$ cat config.mk
export PLATFORM = ihp-sg13g2
export DESIGN_NAME = spell_stack_flat
export DESIGN_NICKNAME = d
export VERILOG_FILES = /design/src/rtl/spell_stack_if.sv /design/src/rtl/spell_stack.sv /design/src/flat_wrapper.sv
export SDC_FILE = /design/constraint.sdc
export NUM_CORES = 1
export LEC_CHECK = 0
export ABC_AREA = 0
export BUFFER_PORTS_ARGS = -buffer_cell sg13g2_buf_2
export CORE_ASPECT_RATIO = 1.5
export CORE_MARGIN = 20
export CORE_UTILIZATION = 45
export DETAILED_ROUTE_END_ITERATION = 12
export PLACE_DENSITY = 0.65
export RECOVER_POWER = 25
export SLEW_MARGIN = 25
export SYNTH_ARGS = -nofsm -noshare
export SYNTH_HDL_FRONTEND = slang
export SYNTH_SLANG_ARGS = --single-unit
$ cat constraint.sdc
create_clock -name clock -period 2.2 [get_ports clock]
set_input_delay 0.11 -clock clock [delete_from_list [all_inputs] [get_ports clock]]
set_output_delay 0.11 -clock clock [all_outputs]
set_load 0.02 [all_outputs]
$ cat src/rtl/spell_stack_if.sv
// spell_stack_if: executor op port, wishbone debug port and stack
// status outputs of the spell stack, bundled as one interface.
interface spell_stack_if #(
    parameter int WIDTH      = 8,
    parameter int DEPTH_LOG2 = 5
);
    logic                  op_valid;
    logic                  op_ready;
    logic [1:0]            op_pop;
    logic [1:0]            op_push;
    logic [WIDTH-1:0]      op_top;
    logic [WIDTH-1:0]      op_below;
    logic [WIDTH-1:0]      top;
    logic [WIDTH-1:0]      below;
    logic [DEPTH_LOG2:0]   sp;
    logic                  op_error;
    logic                  i_wb_cyc;
    logic                  i_wb_stb;
    logic                  i_wb_we;
    logic [31:0]           i_wb_addr;
    logic [31:0]           i_wb_data;
    logic                  o_wb_ack;
    logic [31:0]           o_wb_data;
    logic                  interrupt;

    modport master (
        output op_valid, op_pop, op_push, op_top, op_below,
        output i_wb_cyc, i_wb_stb, i_wb_we, i_wb_addr, i_wb_data,
        input  op_ready, top, below, sp, op_error,
        input  o_wb_ack, o_wb_data, interrupt
    );

    modport slave (
        input  op_valid, op_pop, op_push, op_top, op_below,
        input  i_wb_cyc, i_wb_stb, i_wb_we, i_wb_addr, i_wb_data,
        output op_ready, top, below, sp, op_error,
        output o_wb_ack, o_wb_data, interrupt
    );
endinterface

$ cat src/rtl/spell_stack.sv
// spell_stack: parametrised data stack with occupancy tracking, overflow/
// underflow interrupts and a wishbone debug port. Macro SPELL_STACK_PEEK_EN
// enables the 0x100 peek window into the stack.
module spell_stack #(
    parameter int WIDTH      = 8,
    parameter int DEPTH_LOG2 = 5
) (
    input logic          clock,
    input logic          reset,
    spell_stack_if.slave bus
);
    localparam int DEPTH = 1 << DEPTH_LOG2;
    localparam int SPW   = DEPTH_LOG2 + 1;
    localparam int NW    = DEPTH_LOG2 + 2;
    localparam int AW    = DEPTH_LOG2;

    logic [WIDTH-1:0] mem [DEPTH];
    logic [SPW-1:0]   sp_q;
    logic [1:0]       intr_q;
    logic [1:0]       ien_q;
    logic             ack_q;
    logic             err_q;
    logic             req_q;
    logic [31:0]      rdata_q;

    logic             req, wr, rd, first;
    logic [11:0]      addr;
    logic             a_sp, a_top, a_push, a_pop;
    logic             a_stat, a_ien, a_int;
    logic             peek_hit;
    logic [AW-1:0]    peek_idx;
    logic             full, empty;
    logic [SPW-1:0]   spm1, spm2;
    logic [WIDTH-1:0] top_w, below_w;
    logic [NW-1:0]    n, nm1, nm2;
    logic             under, over;
    logic             op_go, op_ok;
    logic [1:0]       int_set, int_clr;
    logic [31:0]      rd_val;
    logic             unused_ok;

    assign req    = bus.i_wb_cyc & bus.i_wb_stb;
    assign wr     = req & bus.i_wb_we;
    assign rd     = req & ~bus.i_wb_we;
    assign first  = req & ~req_q;
    assign addr   = bus.i_wb_addr[11:0];
    assign a_sp   = addr == 12'h000;
    assign a_top  = addr == 12'h004;
    assign a_push = addr == 12'h008;
    assign a_pop  = addr == 12'h00C;
    assign a_stat = addr == 12'h010;
    assign a_ien  = addr == 12'h014;
    assign a_int  = addr == 12'h018;

    assign full    = sp_q == SPW'(DEPTH);
    assign empty   = sp_q == '0;
    assign spm1    = sp_q - SPW'(1);
    assign spm2    = sp_q - SPW'(2);
    assign top_w   = empty ? '0 : mem[spm1[AW-1:0]];
    assign below_w = (sp_q < SPW'(2)) ? '0 : mem[spm2[AW-1:0]];

`ifdef SPELL_STACK_PEEK_EN
    logic [11:0]    poff;
    logic [SPW-1:0] pi;
    logic [SPW-1:0] pidx;
    assign poff     = addr - 12'h100;
    assign pi       = SPW'(poff[11:2]);
    assign pidx     = sp_q - SPW'(1) - pi;
    assign peek_hit = (addr >= 12'h100) && (poff[11:2] < 10'(DEPTH))
                      && (poff[1:0] == 2'b00) && (pi < sp_q);
    assign peek_idx = pidx[AW-1:0];
`else
    assign peek_hit = 1'b0;
    assign peek_idx = '0;
`endif

    // n is signed so a pop deeper than sp shows up negative
    assign n     = NW'(sp_q) - NW'(bus.op_pop) + NW'(bus.op_push);
    assign nm1   = n - NW'(1);
    assign nm2   = n - NW'(2);
    assign under = SPW'(bus.op_pop) > sp_q;
    assign over  = $signed(n) > $signed(NW'(DEPTH));

    // a POP read also moves sp, so it stalls the executor on its first cycle
    assign bus.op_ready = ~wr & ~(rd & first & a_pop);
    assign op_go        = bus.op_valid & bus.op_ready;
    assign op_ok        = op_go & ~under & ~over;

    assign int_set[0] = (op_go & under) | (rd & first & a_pop & empty);
    assign int_set[1] = (op_go & ~under & over) | (wr & first & a_push & full);
    assign int_clr    = (wr & a_int) ? bus.i_wb_data[1:0] : 2'b00;

    assign bus.top       = top_w;
    assign bus.below     = below_w;
    assign bus.sp        = sp_q;
    assign bus.op_error  = err_q;
    assign bus.o_wb_ack  = ack_q;
    assign bus.o_wb_data = rdata_q;
    assign bus.interrupt = |(intr_q & ien_q);
    assign unused_ok     = &{1'b0, bus.i_wb_addr[31:12]};

    // wishbone read data mux
    always_comb begin
        rd_val = '0;
        unique case (1'b1)
            a_sp:         rd_val = 32'(sp_q);
            a_top, a_pop: rd_val = 32'(top_w);
            a_stat:       rd_val = {full, empty, 30'(sp_q)};
            a_ien:        rd_val = 32'(ien_q);
            a_int:        rd_val = 32'(intr_q);
            peek_hit:     rd_val = 32'(mem[peek_idx]);
            default:      rd_val = '0;
        endcase
    end

    // stack storage, occupancy, interrupts and bus response registers
    always_ff @(posedge clock) begin
        if (!reset) begin
            for (int i = 0; i < DEPTH; i++) mem[i] <= '0;
            sp_q    <= '0;
            intr_q  <= '0;
            ien_q   <= '0;
            ack_q   <= 1'b0;
            err_q   <= 1'b0;
            req_q   <= 1'b0;
            rdata_q <= '0;
        end else begin
            ack_q  <= req;
            req_q  <= req;
            err_q  <= op_go & (under | over);
            intr_q <= (intr_q & ~int_clr) | int_set;
            if (rd && first) rdata_q <= rd_val;
            if (rd && first && a_pop && !empty) sp_q <= spm1;
            if (op_ok) begin
                sp_q <= n[SPW-1:0];
                if (bus.op_push != 2'd0) mem[nm1[AW-1:0]] <= bus.op_top;
                if (bus.op_push == 2'd2) mem[nm2[AW-1:0]] <= bus.op_below;
            end
            if (wr) begin
                unique case (1'b1)
                    a_sp: begin
                        if (bus.i_wb_data > 32'(DEPTH)) sp_q <= SPW'(DEPTH);
                        else sp_q <= bus.i_wb_data[SPW-1:0];
                    end
                    a_top: begin
                        if (!empty)
                            mem[spm1[AW-1:0]] <= bus.i_wb_data[WIDTH-1:0];
                    end
                    a_push: begin
                        if (first && !full) begin
                            mem[sp_q[AW-1:0]] <= bus.i_wb_data[WIDTH-1:0];
                            sp_q <= sp_q + SPW'(1);
                        end
                    end
                    a_ien:    ien_q <= bus.i_wb_data[1:0];
                    peek_hit: mem[peek_idx] <= bus.i_wb_data[WIDTH-1:0];
                    default: ;
                endcase
            end
        end
    end
endmodule

$ cat src/flat_wrapper.sv
// flat-port wrapper written by rule: the top's interface ports become plain ports
module spell_stack_flat 
#(
    parameter int WIDTH      = 8,
    parameter int DEPTH_LOG2 = 5
)
  (clock, reset, bus_op_valid, bus_op_pop, bus_op_push, bus_op_top, bus_op_below, bus_i_wb_cyc, bus_i_wb_stb, bus_i_wb_we, bus_i_wb_addr, bus_i_wb_data, bus_op_ready, bus_top, bus_below, bus_sp, bus_op_error, bus_o_wb_ack, bus_o_wb_data, bus_interrupt);
  spell_stack_if #(.WIDTH(WIDTH), .DEPTH_LOG2(DEPTH_LOG2)) bus_i ();
  input logic clock;
  input logic reset;
  input wire logic [$bits(bus_i.op_valid)-1:0] bus_op_valid;
  input wire logic [$bits(bus_i.op_pop)-1:0] bus_op_pop;
  input wire logic [$bits(bus_i.op_push)-1:0] bus_op_push;
  input wire logic [$bits(bus_i.op_top)-1:0] bus_op_top;
  input wire logic [$bits(bus_i.op_below)-1:0] bus_op_below;
  input wire logic [$bits(bus_i.i_wb_cyc)-1:0] bus_i_wb_cyc;
  input wire logic [$bits(bus_i.i_wb_stb)-1:0] bus_i_wb_stb;
  input wire logic [$bits(bus_i.i_wb_we)-1:0] bus_i_wb_we;
  input wire logic [$bits(bus_i.i_wb_addr)-1:0] bus_i_wb_addr;
  input wire logic [$bits(bus_i.i_wb_data)-1:0] bus_i_wb_data;
  output wire logic [$bits(bus_i.op_ready)-1:0] bus_op_ready;
  output wire logic [$bits(bus_i.top)-1:0] bus_top;
  output wire logic [$bits(bus_i.below)-1:0] bus_below;
  output wire logic [$bits(bus_i.sp)-1:0] bus_sp;
  output wire logic [$bits(bus_i.op_error)-1:0] bus_op_error;
  output wire logic [$bits(bus_i.o_wb_ack)-1:0] bus_o_wb_ack;
  output wire logic [$bits(bus_i.o_wb_data)-1:0] bus_o_wb_data;
  output wire logic [$bits(bus_i.interrupt)-1:0] bus_interrupt;
  assign bus_i.op_valid = bus_op_valid;
  assign bus_i.op_pop = bus_op_pop;
  assign bus_i.op_push = bus_op_push;
  assign bus_i.op_top = bus_op_top;
  assign bus_i.op_below = bus_op_below;
  assign bus_i.i_wb_cyc = bus_i_wb_cyc;
  assign bus_i.i_wb_stb = bus_i_wb_stb;
  assign bus_i.i_wb_we = bus_i_wb_we;
  assign bus_i.i_wb_addr = bus_i_wb_addr;
  assign bus_i.i_wb_data = bus_i_wb_data;
  assign bus_op_ready = bus_i.op_ready;
  assign bus_top = bus_i.top;
  assign bus_below = bus_i.below;
  assign bus_sp = bus_i.sp;
  assign bus_op_error = bus_i.op_error;
  assign bus_o_wb_ack = bus_i.o_wb_ack;
  assign bus_o_wb_data = bus_i.o_wb_data;
  assign bus_interrupt = bus_i.interrupt;
  spell_stack #(.WIDTH(WIDTH), .DEPTH_LOG2(DEPTH_LOG2)) u_core (.clock(clock), .reset(reset), .bus(bus_i));
endmodule
======== Yosys cells after proc, flatten, opt, wreduce, memory -nomap -nowiden ========
Memory sizes are Yosys's and may differ from the RTL's.
Cells that the tools add are included.
W data, S select, Z words.
operators by class
  add/sub/neg operators ................... 7
  $mul .................................... 0
  divide/modulo/power cells ............... 0
  order comparisons ....................... 4
  eq/ne operators ......................... 8
  shifts and indexed selects .............. 0
  mux-type cells .......................... 41
  bitwise operators ....................... 31
  reduce and logical (&&, ||, !) cells .... 16
operators by type and width
  cell                   count
  $pmux W32 S5           1
  $mux W8                6
  $eq A12 B5 Y1 const B  3
  $gt A32 B6 Y1 const B  1
  $reduce_or A8 Y1       4
  $mux W6                5
  $eq A12 B4 Y1 const B  2
  $mux W1                23
  $mux W5                4
  $and A1 B1 Y1          18
  $eq A12 B3 Y1 const B  1
  $logic_not A12 Y1      1
  $pmux W6 S2            1
  $sub A5 B2 Y5 const B  2
  $add A7 B2 Y7          1
  $gt A7 B7 Y1 const B   1
  $sub A6 B2 Y7          1
  $add A6 B1 Y6 const B  1
  $eq A6 B6 Y1 const B   1
  $gt A2 B6 Y1           1
  $logic_not A6 Y1       1
  $lt A6 B2 Y1 const B   1
  $not A1 Y1             6
  $sub A6 B1 Y6 const B  1
  12 further kinds       20
word-level totals
  register bits ........................... 44
  latch bits .............................. 0
  memory bits (writable) .................. 256
  ROM bits ................................ 0
  bits of input ports ..................... 90
  output and inout bits ................... 58
  word-level logic and storage cells ...... 114
  memories ................................ 1
memory list
  name        depth  bits a word  rd ports  clocked after Yosys merged registers in  write ports  line               source
  u_core.mem  32     8            2         0                                        32           spell_stack.sv:17  logic [WIDTH-1:0] mem [DEPTH];

======== Depth between registers and ports, before layout ========
Gate-level depths: netlist of run 1.
  depth after elaboration ................. 16
  gate-level depth with buffers ........... 19
  mapped depth without buffers ............ 10

======== Least setup slack after synthesis of run 1 ========
Ideal clock, no wire load.
  path type ............................... reg-to-output
  start ................................... register u_core.sp_q[0] (netlist: u_core.bus.sp[0])
  end ..................................... output port bus_below[2]
  arrival time ............................ 2067 ps
  required time ........................... 2090 ps
  setup slack ............................. 23 ps
  stages on the path, launching flop included .. 13
  path buffers ............................ 8
  cells stage by stage .................... dfrbpq_1 buf_8 buf_8 buf_4 buf_2 buf_2 buf_2 buf_2 buf_2 mux4_1 a221oi_1 a21oi_1 nor2_1
on the way
  word-level cells in the longest chain between the ends .. 3
  elaborated cells between the ends (all ways) .. 4
  those cells by class .................... add/sub: 1; order compare: 1; mux: 1; memory: 1
RTL lines
  item                    line                source
  start, declared         spell_stack.sv:18   logic [SPW-1:0] sp_q;
  start signal, assigned  spell_stack.sv:133  if (rd && first && a_pop && !empty) sp_q <= spm1;
  start signal, assigned  spell_stack.sv:135  sp_q <= n[SPW-1:0];
  start signal, assigned  spell_stack.sv:142  if (bus.i_wb_data > 32'(DEPTH)) sp_q <= SPW'(DEPTH);
  $sub A5 B2 Y5           spell_stack.sv:58   assign spm2 = sp_q - SPW'(2);
  $mem_v2 Z32 W8          --
  $mux W8 (*)             spell_stack.sv:60   assign below_w = (sp_q < SPW'(2)) ? '0 : mem[spm2[AW-1:0]];
  end, declared           flat_wrapper.sv:23  output wire logic [$bits(bus_i.below)-1:0] bus_below;
Mark *: on every way between the ends. The rest lies on a longest branch, timed or not.

==> results of run 1 <==
[cells by family after synthesis]
group / Yosys count / share of synthesized area (%)
buffers and inverters: 547 / 13.6
other: 2 / 0.0386
and+or+nand+nor: 667 / 16.0
AOI/OAI and AO/OA: 760 / 20.8
DFF: 278 / 36.3
muxes: 148 / 12.5
xor gates and xnor gates: 22 / 0.850
[worst paths after layout]
| kind | slack [ps] | end | startpoint | cells past startpoint |
|---|---|---|---|---|
| worst min-delay path | 70 | u_core.ien_q[0] | reset | 2 |
| worst max-delay path | -150 | u_core.mem[0][2] | u_core.bus.sp[1] | 15 |
| worst min register to register | 310 | u_core.mem[4][5] | u_core.mem[4][5] | 1 |
| worst max register to register | -150 | u_core.mem[0][2] | u_core.bus.sp[1] | 15 |
[cell type report]
cell class,count,share of cell area (%)
multi-input cells,1597,41.2
tie cells,300,4.69
repair buffers,687,17.6
clock inverters,1,0.0156
inverters,198,2.38
clock buffers,49,4.79
flip-flops and latches,278,29.4
[worst max-delay path: cells and delay by family (launching register included)]
kind | cells | cell delay [ps]
flip-flops | 1 | 240
XOR/XNOR | 2 | 230
AO/OA/AOI/OAI | 2 | 240
AND/OR/NAND/NOR | 5 | 720
buffers and inverters | 5 | 570
multiplexers | 1 | 200
[report_power, final]
| part | internal [mW] | switching [mW] |
|---|---|---|
| Sequential | 7.05 | 0.0855 |
| Combinational | 3.13 | 3.52 |
| Clock | 3.24 | 1.66 |
| Total | 13.4 | 5.26 |
[registers in the layout, summed over array words and instances, names as in the netlist]
name and count:
u_core.intr_q 2, u_core.mem 256, u_core.ien_q 2, u_core.bus.sp 6, u_core.bus.o_wb_data 10, u_core.bus.op_error 1
u_core.bus.o_wb_ack 1
[per-stage QoR]
stage / worst slack, ps / power, mW / hold slack [ps] / instance area [sq um]
global route: -239 / 19.2 / 49.1 / 46400
detailed placement: -212 / 12.9 / 292 / 42300
finish: -147 / 18.7 / 73.9 / 46400
floorplan: 22.9 / 10.8 / 200 / 39700
global placement: -219 / 12.8 / 288 / 42300
CTS: -37.2 / 17.9 / 33.2 / 45000
[cells in the final DEF, fill, tap and decap left out, drive strengths merged, types with 8 or more instances in the layout]
cell,synthesis,routed
nor4,23,23
nand3,64,64
xnor2,19,19
a221oi,26,26
nand4,54,54
nand3b,22,22
inv,198,199
nand2,193,193
nand2b,34,34
or2,11,11
dfrbpq,278,278
a22oi,267,267
nor2,119,119
and3,9,9
or3,8,8
mux2,48,48
mux4,100,100
o21ai,321,321
a21oi,77,77
tiehi,1,278
buf,349,734
nor2b,44,44
a21o,69,69
and2,50,50
nor3,26,26
tielo,1,22
[routing by layer]
| metal | track usage [%] | up-vias | part of all wire [%] |
|---|---|---|---|
| Metal5 | 0.0912 | - | 0.43 |
| Metal4 | 4.12 | 72 | 17 |
| Metal3 | 19.4 | 1990 | 39 |
| Metal2 | 35.1 | 10400 | 44 |
| Metal1 | - | 10000 | - |
[timing repair]
item | in CTS | in global routing
setup buffers | 19 | 54
pin swaps | 24 | 98
gates resized for setup | 73 | 198
hold buffers | 2 | 0
endpoints found under the setup margin | 274 | 277
endpoints found under the hold margin | 1 | 0
==> results.json, run 1 <==
{
  "taps": 0,
  "max_slew_margin_pct": 87.2,
  "yosys.area.top_type": "dfrbpq_1",
  "clkLatencyLatePin_ps": 280,
  "hold_viol": 0,
  "ys_warn_count": 1,
  "die_h_um": 394,
  "synth.ff_latch_count": 278,
  "wl_metal2_mm": 53.2,
  "cpMaxStageDelayCell": "dfrbpq_2",
  "core_sq_um": 82000,
  "worstMarginPinSlew_ps": 322,
  "endpoint_kind": "register",
  "cts.path.max_buffers": 3,
  "outcome": "finished, violations left",
  "syn_area_sq_um": 37600,
  "dp.cells": 3000,
  "critPathLaunchType": "register",
  "ir_worst_vdd_mv": 10.1,
  "slowest_delay_ps": 240,
  "timing_worst_setup_path_type": "reg -> reg",
  "grt_setup_unrepaired": "yes",
  "seq_area_sq_um": 13600,
  "crit_chain": "buf_8 -> xnor2_1 -> xnor2_1 -> mux2_2 -> nand3_1 -> a21o_1 -> buf_1 -> and4_1 -> nor4_2 -> buf_8 -> buf_2 -> nand3_1 -> nand3b_1 -> buf_4 -> o21ai_1",
  "finClkSkew_ps": 7.42,
  "drive_gt1_share_pct": 19.2,
  "grt.total_usage_pct": 14.1,
  "initialDrtViolationCount": 2669,
  "layoutNonFillerInstCount": 3110,
  "port_buffers": 105,
  "layout.nets": 3196,
  "avgSynthCellArea_sq_um": 15.5,
  "die-area_sq_um": 109000,
  "place.gp.congestion": 0.620,
  "io_pins": 148,
  "cts_htree_levels": 3,
  "vias": 22500,
  "start_util_pct": 45.8,
  "required_ps": 2350,
  "finalSetupViolations": 193,
  "period_share_pct": 107,
  "period_needed_ps": 2350,
  "ant_nets": 0,
  "grt_max_degree": 9,
  "synth_top_area_share_pct": 36.3,
  "clkTransAtPathRegs_ps": 30,
  "critPathArrivalTime_ps": 2500,
  "firstDrtPassIters": 5,
  "numCtsBuffers": 44,
  "synth.most_common_cell": "o21ai_1",
  "fp.dieW_um": 276,
  "cts_root_buf": "buf_16",
  "hold_path.class": "in -> reg",
  "multi_input_area_sq_um": 19100,
  "tns_ps": -11110,
  "viasPerCell": 7.23,
  "p_leak_nw": 2530,
  "synthTopCellsByArea": "dfrbpq_1 (36%), mux4_1 (10%), o21ai_1 (7.8%)",
  "cts.sinks": 278,
  "grt_pass1_wl_mm": 170,
  "syn_inst": 2424,
  "drt_wl_total_mm": 122,
  "path_max_fanout": 8,
  "power_density_nw_per_um2": 403,
  "ys_seq_area_share_pct": 36.3,
  "setup_ws_ps": -147,
  "grt_pass1_vias": 20400,
  "ys.flop_type": "dfrbpq_1",
  "antenna_found_initial": 0,
  "cts_tree": "built",
  "num_antenna_cells": 0,
  "route.metal4.wl_mm": 20.5,
  "synth_common_cells": "o21ai_1 (321), dfrbpq_1 (278), a22oi_1 (267)",
  "ys_types": 44,
  "max_clock_freq_ghz": 0.426,
  "wl_per_cell_um": 39.1,
  "area_delta_synth_final_pct": 23.5,
  "hpwl_mm": 97.6,
  "route.detailed.drc": 0,
  "overflow": 0,
  "cap_violations": 0,
  "drv_slew": 0,
  "violations": "setup timing",
  "final.fill_count": 4468,
  "fin_util_pct": 56.6,
  "drv_fanout": 0,
  "rows": 92,
  "dr_wl_metal3_mm": 47.4
}
Note: power is estimated with default switching activity, not from simulation.
==> run 2: changes to the inputs <==
Settings changed: CORE_UTILIZATION 45 to 43, PLACE_DENSITY 0.65 to unset.
Clock period 2.2 ns to 2.7 ns, I/O delays scaled along.
==> run 2 against run 1 <==
Effect of this change:
- the run now ends clean
- largest cell class unchanged
- critical path depth increased by 1
- via count decreased by 4.2%
- clock-buffer cell count unchanged
- power decreased by 24%
- core utilization decreased by 7.8 points
==> results.json, run 2 (synthesis results as in run 1) <==
{
  "drv_fanout": 0,
  "grt_max_degree": 9,
  "comb_power_share_pct": 30.5,
  "cts_htree_levels": 3,
  "critPathArrivalTime_ps": 2730,
  "finClkSkew_ps": 10.5,
  "place.gp.congestion": 0.625,
  "cts.sinks": 278,
  "tns_ps": 0,
  "power_switching_mw": 4.07,
  "outcome": "complete, no violations",
  "p_leak_nw": 2980,
  "hold_path.class": "in -> reg",
  "max_slew_margin_pct": 81.6,
  "cts_tree": "built",
  "num_antenna_cells": 0,
  "numCtsBuffers": 44,
  "p_int_mw": 10.1,
  "route.metal4.wl_mm": 20.1,
  "regToRegStartpoint": "u_core.bus.sp[0]",
  "ir_worst_vdd_mv": 6.45,
  "wl_per_cell_um": 40.8,
  "drive_gt1_share_pct": 11.9,
  "pwr-share-clk_pct": 28.4,
  "start_util_pct": 43.4,
  "rrSetupSlack_ps": 110,
  "highest_layer": "Metal5",
  "place_area_sq_um": 39500,
  "ant_nets": 0,
  "drv_slew": 0,
  "grt_pass1_vias": 19700,
  "swShare_pct": 28.8,
  "required_ps": 2840,
  "endpoint": "u_core.mem[23][0]",
  "cts.path.max_buffers": 3,
  "period_share_pct": 96.0,
  "rr_worst_depth": 16,
  "layout_common_cells": "o21ai_1 (321), tiehi (278), dfrbpq_1 (277)",
  "initialDrtViolationCount": 2428,
  "hold_viol": 0,
  "pre_cts_ws_ps": 35.6,
  "viasPerCell": 7.44,
  "reg2reg_to": "u_core.mem[23][0]",
  "stdcell_area_sq_um": 42200,
  "crit_start": "u_core.bus.sp[0]",
  "path_max_fanout": 6,
  "wl_metal2_mm": 52.7,
  "setup_ws_ps": 109,
  "grt_setup_unrepaired": "yes",
  "port_buffers": 105,
  "fin_util_pct": 48.8,
  "power_density_nw_per_um2": 335,
  "area_delta_synth_final_pct": 12.3,
  "grt.total_usage_pct": 13.3,
  "dr_wl_metal3_mm": 44.9,
  "drt_wl_total_mm": 118,
  "finalSetupViolations": 0,
  "taps": 0,
  "die_h_um": 402,
  "holdWs_ps": 60.7,
  "grt_pass1_wl_mm": 165,
  "clkTransAtPathRegs_ps": 30,
  "firstDrtPassIters": 5,
  "max_clock_freq_ghz": 0.386,
  "worstMarginPinSlew_ps": 461,
  "hpwl_mm": 95.3,
  "rows": 95,
  "layoutNonFillerInstCount": 2897,
  "timing_worst_setup_path_type": "reg -> reg",
  "period_needed_ps": 2590,
  "route.detailed.drc": 0,
  "clkLatencyLatePin_ps": 280,
  "layout.nets": 2983,
  "top_register": "u_core.mem",
  "core_sq_um": 86500,
  "antenna_found_initial": 0,
  "fp.dieW_um": 281,
  "vias": 21500,
  "dp.cells": 2822,
  "critPathLaunchType": "register",
  "final_common_cell": "o21ai_1",
  "die-area_sq_um": 113000,
  "cap_violations": 0,
  "p_seq_share_pct": 41.1,
  "largest_reg_flops": 256,
  "cts_root_buf": "buf_16",
  "power_mw": 14.1,
  "endpoint_kind": "register",
  "overflow": 0,
  "io_pins": 148
}
-- run 2: worst min-delay path by stage --
stage | end | start | depth (start not counted)
after floorplan | u_core.bus.o_wb_ack | bus_i_wb_cyc | 1
after global placement | u_core.mem[20][3] | u_core.mem[20][3] | 2
after detailed placement | u_core.mem[20][3] | u_core.mem[20][3] | 2
after CTS | u_core.bus.o_wb_ack | bus_i_wb_cyc | 2
after global routing | u_core.bus.o_wb_ack | bus_i_wb_stb | 2
final | u_core.bus.o_wb_ack | bus_i_wb_cyc | 2
-- run 2: layout make-up --
class | count | area, sq um
clock inverters | 1 | 7.26
inverters | 198 | 1090
tie cells | 300 | 2180
clock buffers | 49 | 2220
fillers | 5022 | 44300
flip-flops and latches | 278 | 13600
multi-input cells | 1597 | 18900
repair buffers | 474 | 4190
-- run 2: timing repair --
action | in CTS | in global routing
setup buffers | 0 | 26
resized for setup | 11 | 39
endpoints found under the setup margin | 10 | 261
pin swaps | 0 | 11
hold buffers | 0 | 0
-- run 2: layer usage --
layer	vias to the layer above	global-route usage (%)
Metal4	69	4.10
Metal5	-	0.0451
Metal1	9553	-
Metal3	1822	17.8
Metal2	10100	33.9
-- run 2: worst max-delay path, cell delays in order (launching register included) --
cell and delay (ps):
dfrbpq_1 250, buf_1 170, nor2_2 60, a22oi_1 90, buf_1 140, a21oi_1 90
a221oi_1 180, a21oi_2 160, buf_1 110, o21ai_1 170, a221oi_1 140, buf_2 130
buf_1 170, nand3_1 90, nand3b_1 240, buf_8 160, o21ai_1 100
-- run 2: power groups by stage --
stage / clock [mW] / sequential (mW) / combinational (mW)
after CTS: 4.00 / 5.81 / 4.06
after detailed placement: 0 / 5.86 / 4.05
after global placement: 0 / 5.85 / 4.01
after global routing: 4.16 / 5.82 / 4.51
after floorplan: 0 / 5.83 / 2.99
final: 4.01 / 5.81 / 4.31
==> run 3: changes to the inputs <==
Settings changed: ABC_AREA 0 to 1.
Clock period 2.7 ns to 3.28 ns, I/O delays scaled along.
==> run 3 against run 2 <==
Effect of this change:
- power increased by 3.1%
- fmax decreased by 14%
- area after synthesis increased by 7.3%
- worst hold slack improved by 15 ps
- synthesized cell count increased by 34%
- cell count increased by 28%
- non-clock buffer count increased by 17
- critical path type unchanged
==> results.json, run 3 <==
{
  "ys_seq_area_share_pct": 33.8,
  "port_buffers": 105,
  "dr_wl_metal3_mm": 49.5,
  "largest_reg_flops": 256,
  "timing_worst_setup_path_type": "reg -> reg",
  "hold_depth": 3,
  "vias": 24500,
  "max_clock_freq_ghz": 0.332,
  "drv_slew": 0,
  "hold_path.startpoint": "bus_i_wb_cyc",
  "rows": 98,
  "period_needed_ps": 3020,
  "cts_htree_levels": 3,
  "cts_tree": "built",
  "top_register": "u_core.mem",
  "slowest_delay_ps": 360,
  "drt_wl_total_mm": 127,
  "io_pins": 148,
  "grt_pass1_vias": 22300,
  "area_delta_synth_final_pct": 9.90,
  "outcome": "complete, no violations",
  "finClkSkew_ps": 12.9,
  "synth_top_area_share_pct": 33.8,
  "antenna_found_initial": 1,
  "required_ps": 3440,
  "overflow": 0,
  "fp.dieW_um": 290,
  "synth.ff_latch_count": 278,
  "max_slew_margin_pct": 72.1,
  "numCtsBuffers": 44,
  "wl_per_cell_um": 34.2,
  "ir_worst_vdd_mv": 8.67,
  "layout_common_cells": "nand2_1 (643), nand3_1 (427), buf_1 (388)",
  "route.metal4.wl_mm": 19.1,
  "highest_layer": "Metal5",
  "rr_worst_depth": 21,
  "ys.flop_type": "dfrbpq_1",
  "regToRegStartpoint": "u_core.bus.sp[1]",
  "synth.most_common_cell": "nand2_1",
  "place.gp.congestion": 0.588,
  "cpMostUsedCell": "nand2_2",
  "tns_ps": 0,
  "critPathArrivalTime_ps": 3180,
  "hold_path.class": "in -> reg",
  "firstDrtPassIters": 6,
  "hold_viol": 0,
  "initialDrtViolationCount": 2344,
  "worstMarginPinSlew_ps": 701,
  "syn_area_sq_um": 40300,
  "period_share_pct": 92.0,
  "grt.total_usage_pct": 13.5,
  "endpoint_kind": "register",
  "hpwl_mm": 102,
  "synthTopCellsByArea": "dfrbpq_1 (34%), nand2_1 (12%), nand3_1 (9.6%)",
  "ant_nets": 0,
  "synth_common_cells": "nand2_1 (642), nand3_1 (427), nor3_1 (280)",
  "cts.sinks": 278,
  "p_leak_nw": 3140,
  "taps": 0,
  "cap_violations": 0,
  "clkTransAtPathRegs_ps": 30,
  "crit_chain": "inv_2 -> nand3_1 -> nand2_2 -> nand2_1 -> a21oi_1 -> nor2_1 -> nor2_2 -> xor2_1 -> nand2_2 -> inv_1 -> nand2_2 -> nand3_1 -> nand2_2 -> inv_8 -> nand2_2 -> nor2_2 -> buf_2 -> buf_1 -> nand3_1 -> nor2b_1 -> nand2_1",
  "ys_types": 37,
  "grt_pass1_wl_mm": 180,
  "grt_max_degree": 9,
  "wl_metal2_mm": 57.7,
  "die_h_um": 415,
  "path_buf_inv": 5,
  "drive_gt1_share_pct": 6.12,
  "layout.nets": 3795,
  "route.detailed.drc": 0,
  "cts_root_buf": "buf_16",
  "rrSetupSlack_ps": 260,
  "fin_util_pct": 47.9,
  "syn_inst": 3246,
  "core_sq_um": 92500,
  "holdPathEnd": "u_core.bus.o_wb_ack",
  "yosys.area.top_type": "dfrbpq_1",
  "grt_setup_unrepaired": "no",
  "path_delay_family": "simple AND/OR/NAND/NOR gates",
  "finalSetupViolations": 0,
  "clkLatencyLatePin_ps": 290,
  "avgSynthCellArea_sq_um": 12.4,
  "ys_warn_count": 1,
  "reg2reg_to": "u_core.mem[27][7]",
  "die-area_sq_um": 120000,
  "viasPerCell": 6.60,
  "drv_fanout": 0,
  "cpMaxStageDelayCell": "nor2_2",
  "final_common_cell": "nand2_1",
  "critPathLaunchType": "register",
  "num_antenna_cells": 0,
  "power_density_nw_per_um2": 329,
  "cts.path.max_buffers": 3,
  "start_util_pct": 43.6,
  "path_max_fanout": 8
}
==> run 3: cell types whose count changed after synthesis, sizes merged, moves of 89 or more <==
cell and delta:
a21oi +97, o21ai -153, mux4 -100, nand2b +89, a22oi -205, nand3 +363
nor2b +228, nor3 +282, nand2 +459
==> run 3: per-layer routing <==
| metal | global-route usage (%) | up-vias |
|---|---|---|
| Metal5 | 0.0965 | - |
| Metal4 | 3.66 | 51 |
| Metal3 | 18.6 | 1622 |
| Metal2 | 33.9 | 11200 |
| Metal1 | - | 11600 |
==> run 3: repair_timing <==
action | 4_1_cts | 5_1_grt
resized for setup | 0 | 1
hold buffers | 0 | 0
setup endpoints to repair | 0 | 56
setup buffers | 0 | 0
==> run 3: area by class of cell <==
type / count / area, sq um
Fill cell: 5899 / 48200
Inverter: 149 / 842
Clock buffer: 49 / 2220
Tie cell: 300 / 2180
Sequential cell: 278 / 13600
Multi-Input combinational cell: 2441 / 21700
Timing Repair Buffer: 491 / 3770
Clock inverter: 1 / 7.26
==> run 3: how the worst max path moves through the flow <==
stage / start / cells past startpoint / to
6_report: u_core.bus.sp[1] / 21 / u_core.mem[27][7]
5_1_grt: u_core.bus.sp[1] / 21 / u_core.mem[27][0]
4_1_cts: u_core.bus.sp[1] / 19 / u_core.mem[19][0]
3_5_place_dp: bus_op_pop[1] / 18 / u_core.mem[19][4]
3_3_place_gp: bus_op_pop[1] / 18 / u_core.mem[19][7]
2_1_floorplan: u_core.bus.sp[1] / 25 / u_core.mem[11][0]
==> run 3: stage by stage <==
step           worst slack (ps)  area [sq um]  cells  hold slack (ps)  total power, mW
2_1_floorplan              1120         42500   3544              268             8.87
3_3_place_gp                264         42200   3659              281             11.1
3_5_place_dp                204         42200   3659              283             11.1
4_1_cts                     196         44400   3709             23.2             14.4
5_1_grt                    45.2         44300   3709             24.1             15.1
6_report                    264         44300   3709             76.2             14.6
==> run 3: power by group <==
part | internal, mW | switching, mW
Combinational | 1.67 | 4.60
Sequential | 4.83 | 0.122
Clock | 2.17 | 1.17
Total | 8.68 | 5.89
==> run 3: logic make-up (layout without fill, tap and decap cells) <==
family          Yosys count  count (layout)  share of synthesized area [%]
xor+xnor                 15              15                          0.540
flops                   278             278                           33.8
mux                       9               9                          0.405
simple gates           1973            1973                           42.0
buf+inv                 525             690                           12.4
compound gates          444             444                           10.8
other cells               2             300                         0.0360
==> run 3: worst min-delay path, delay by kind of cell <==
family,cells,cell delay (ps)
simple gates,1,50
buf+inv,2,110
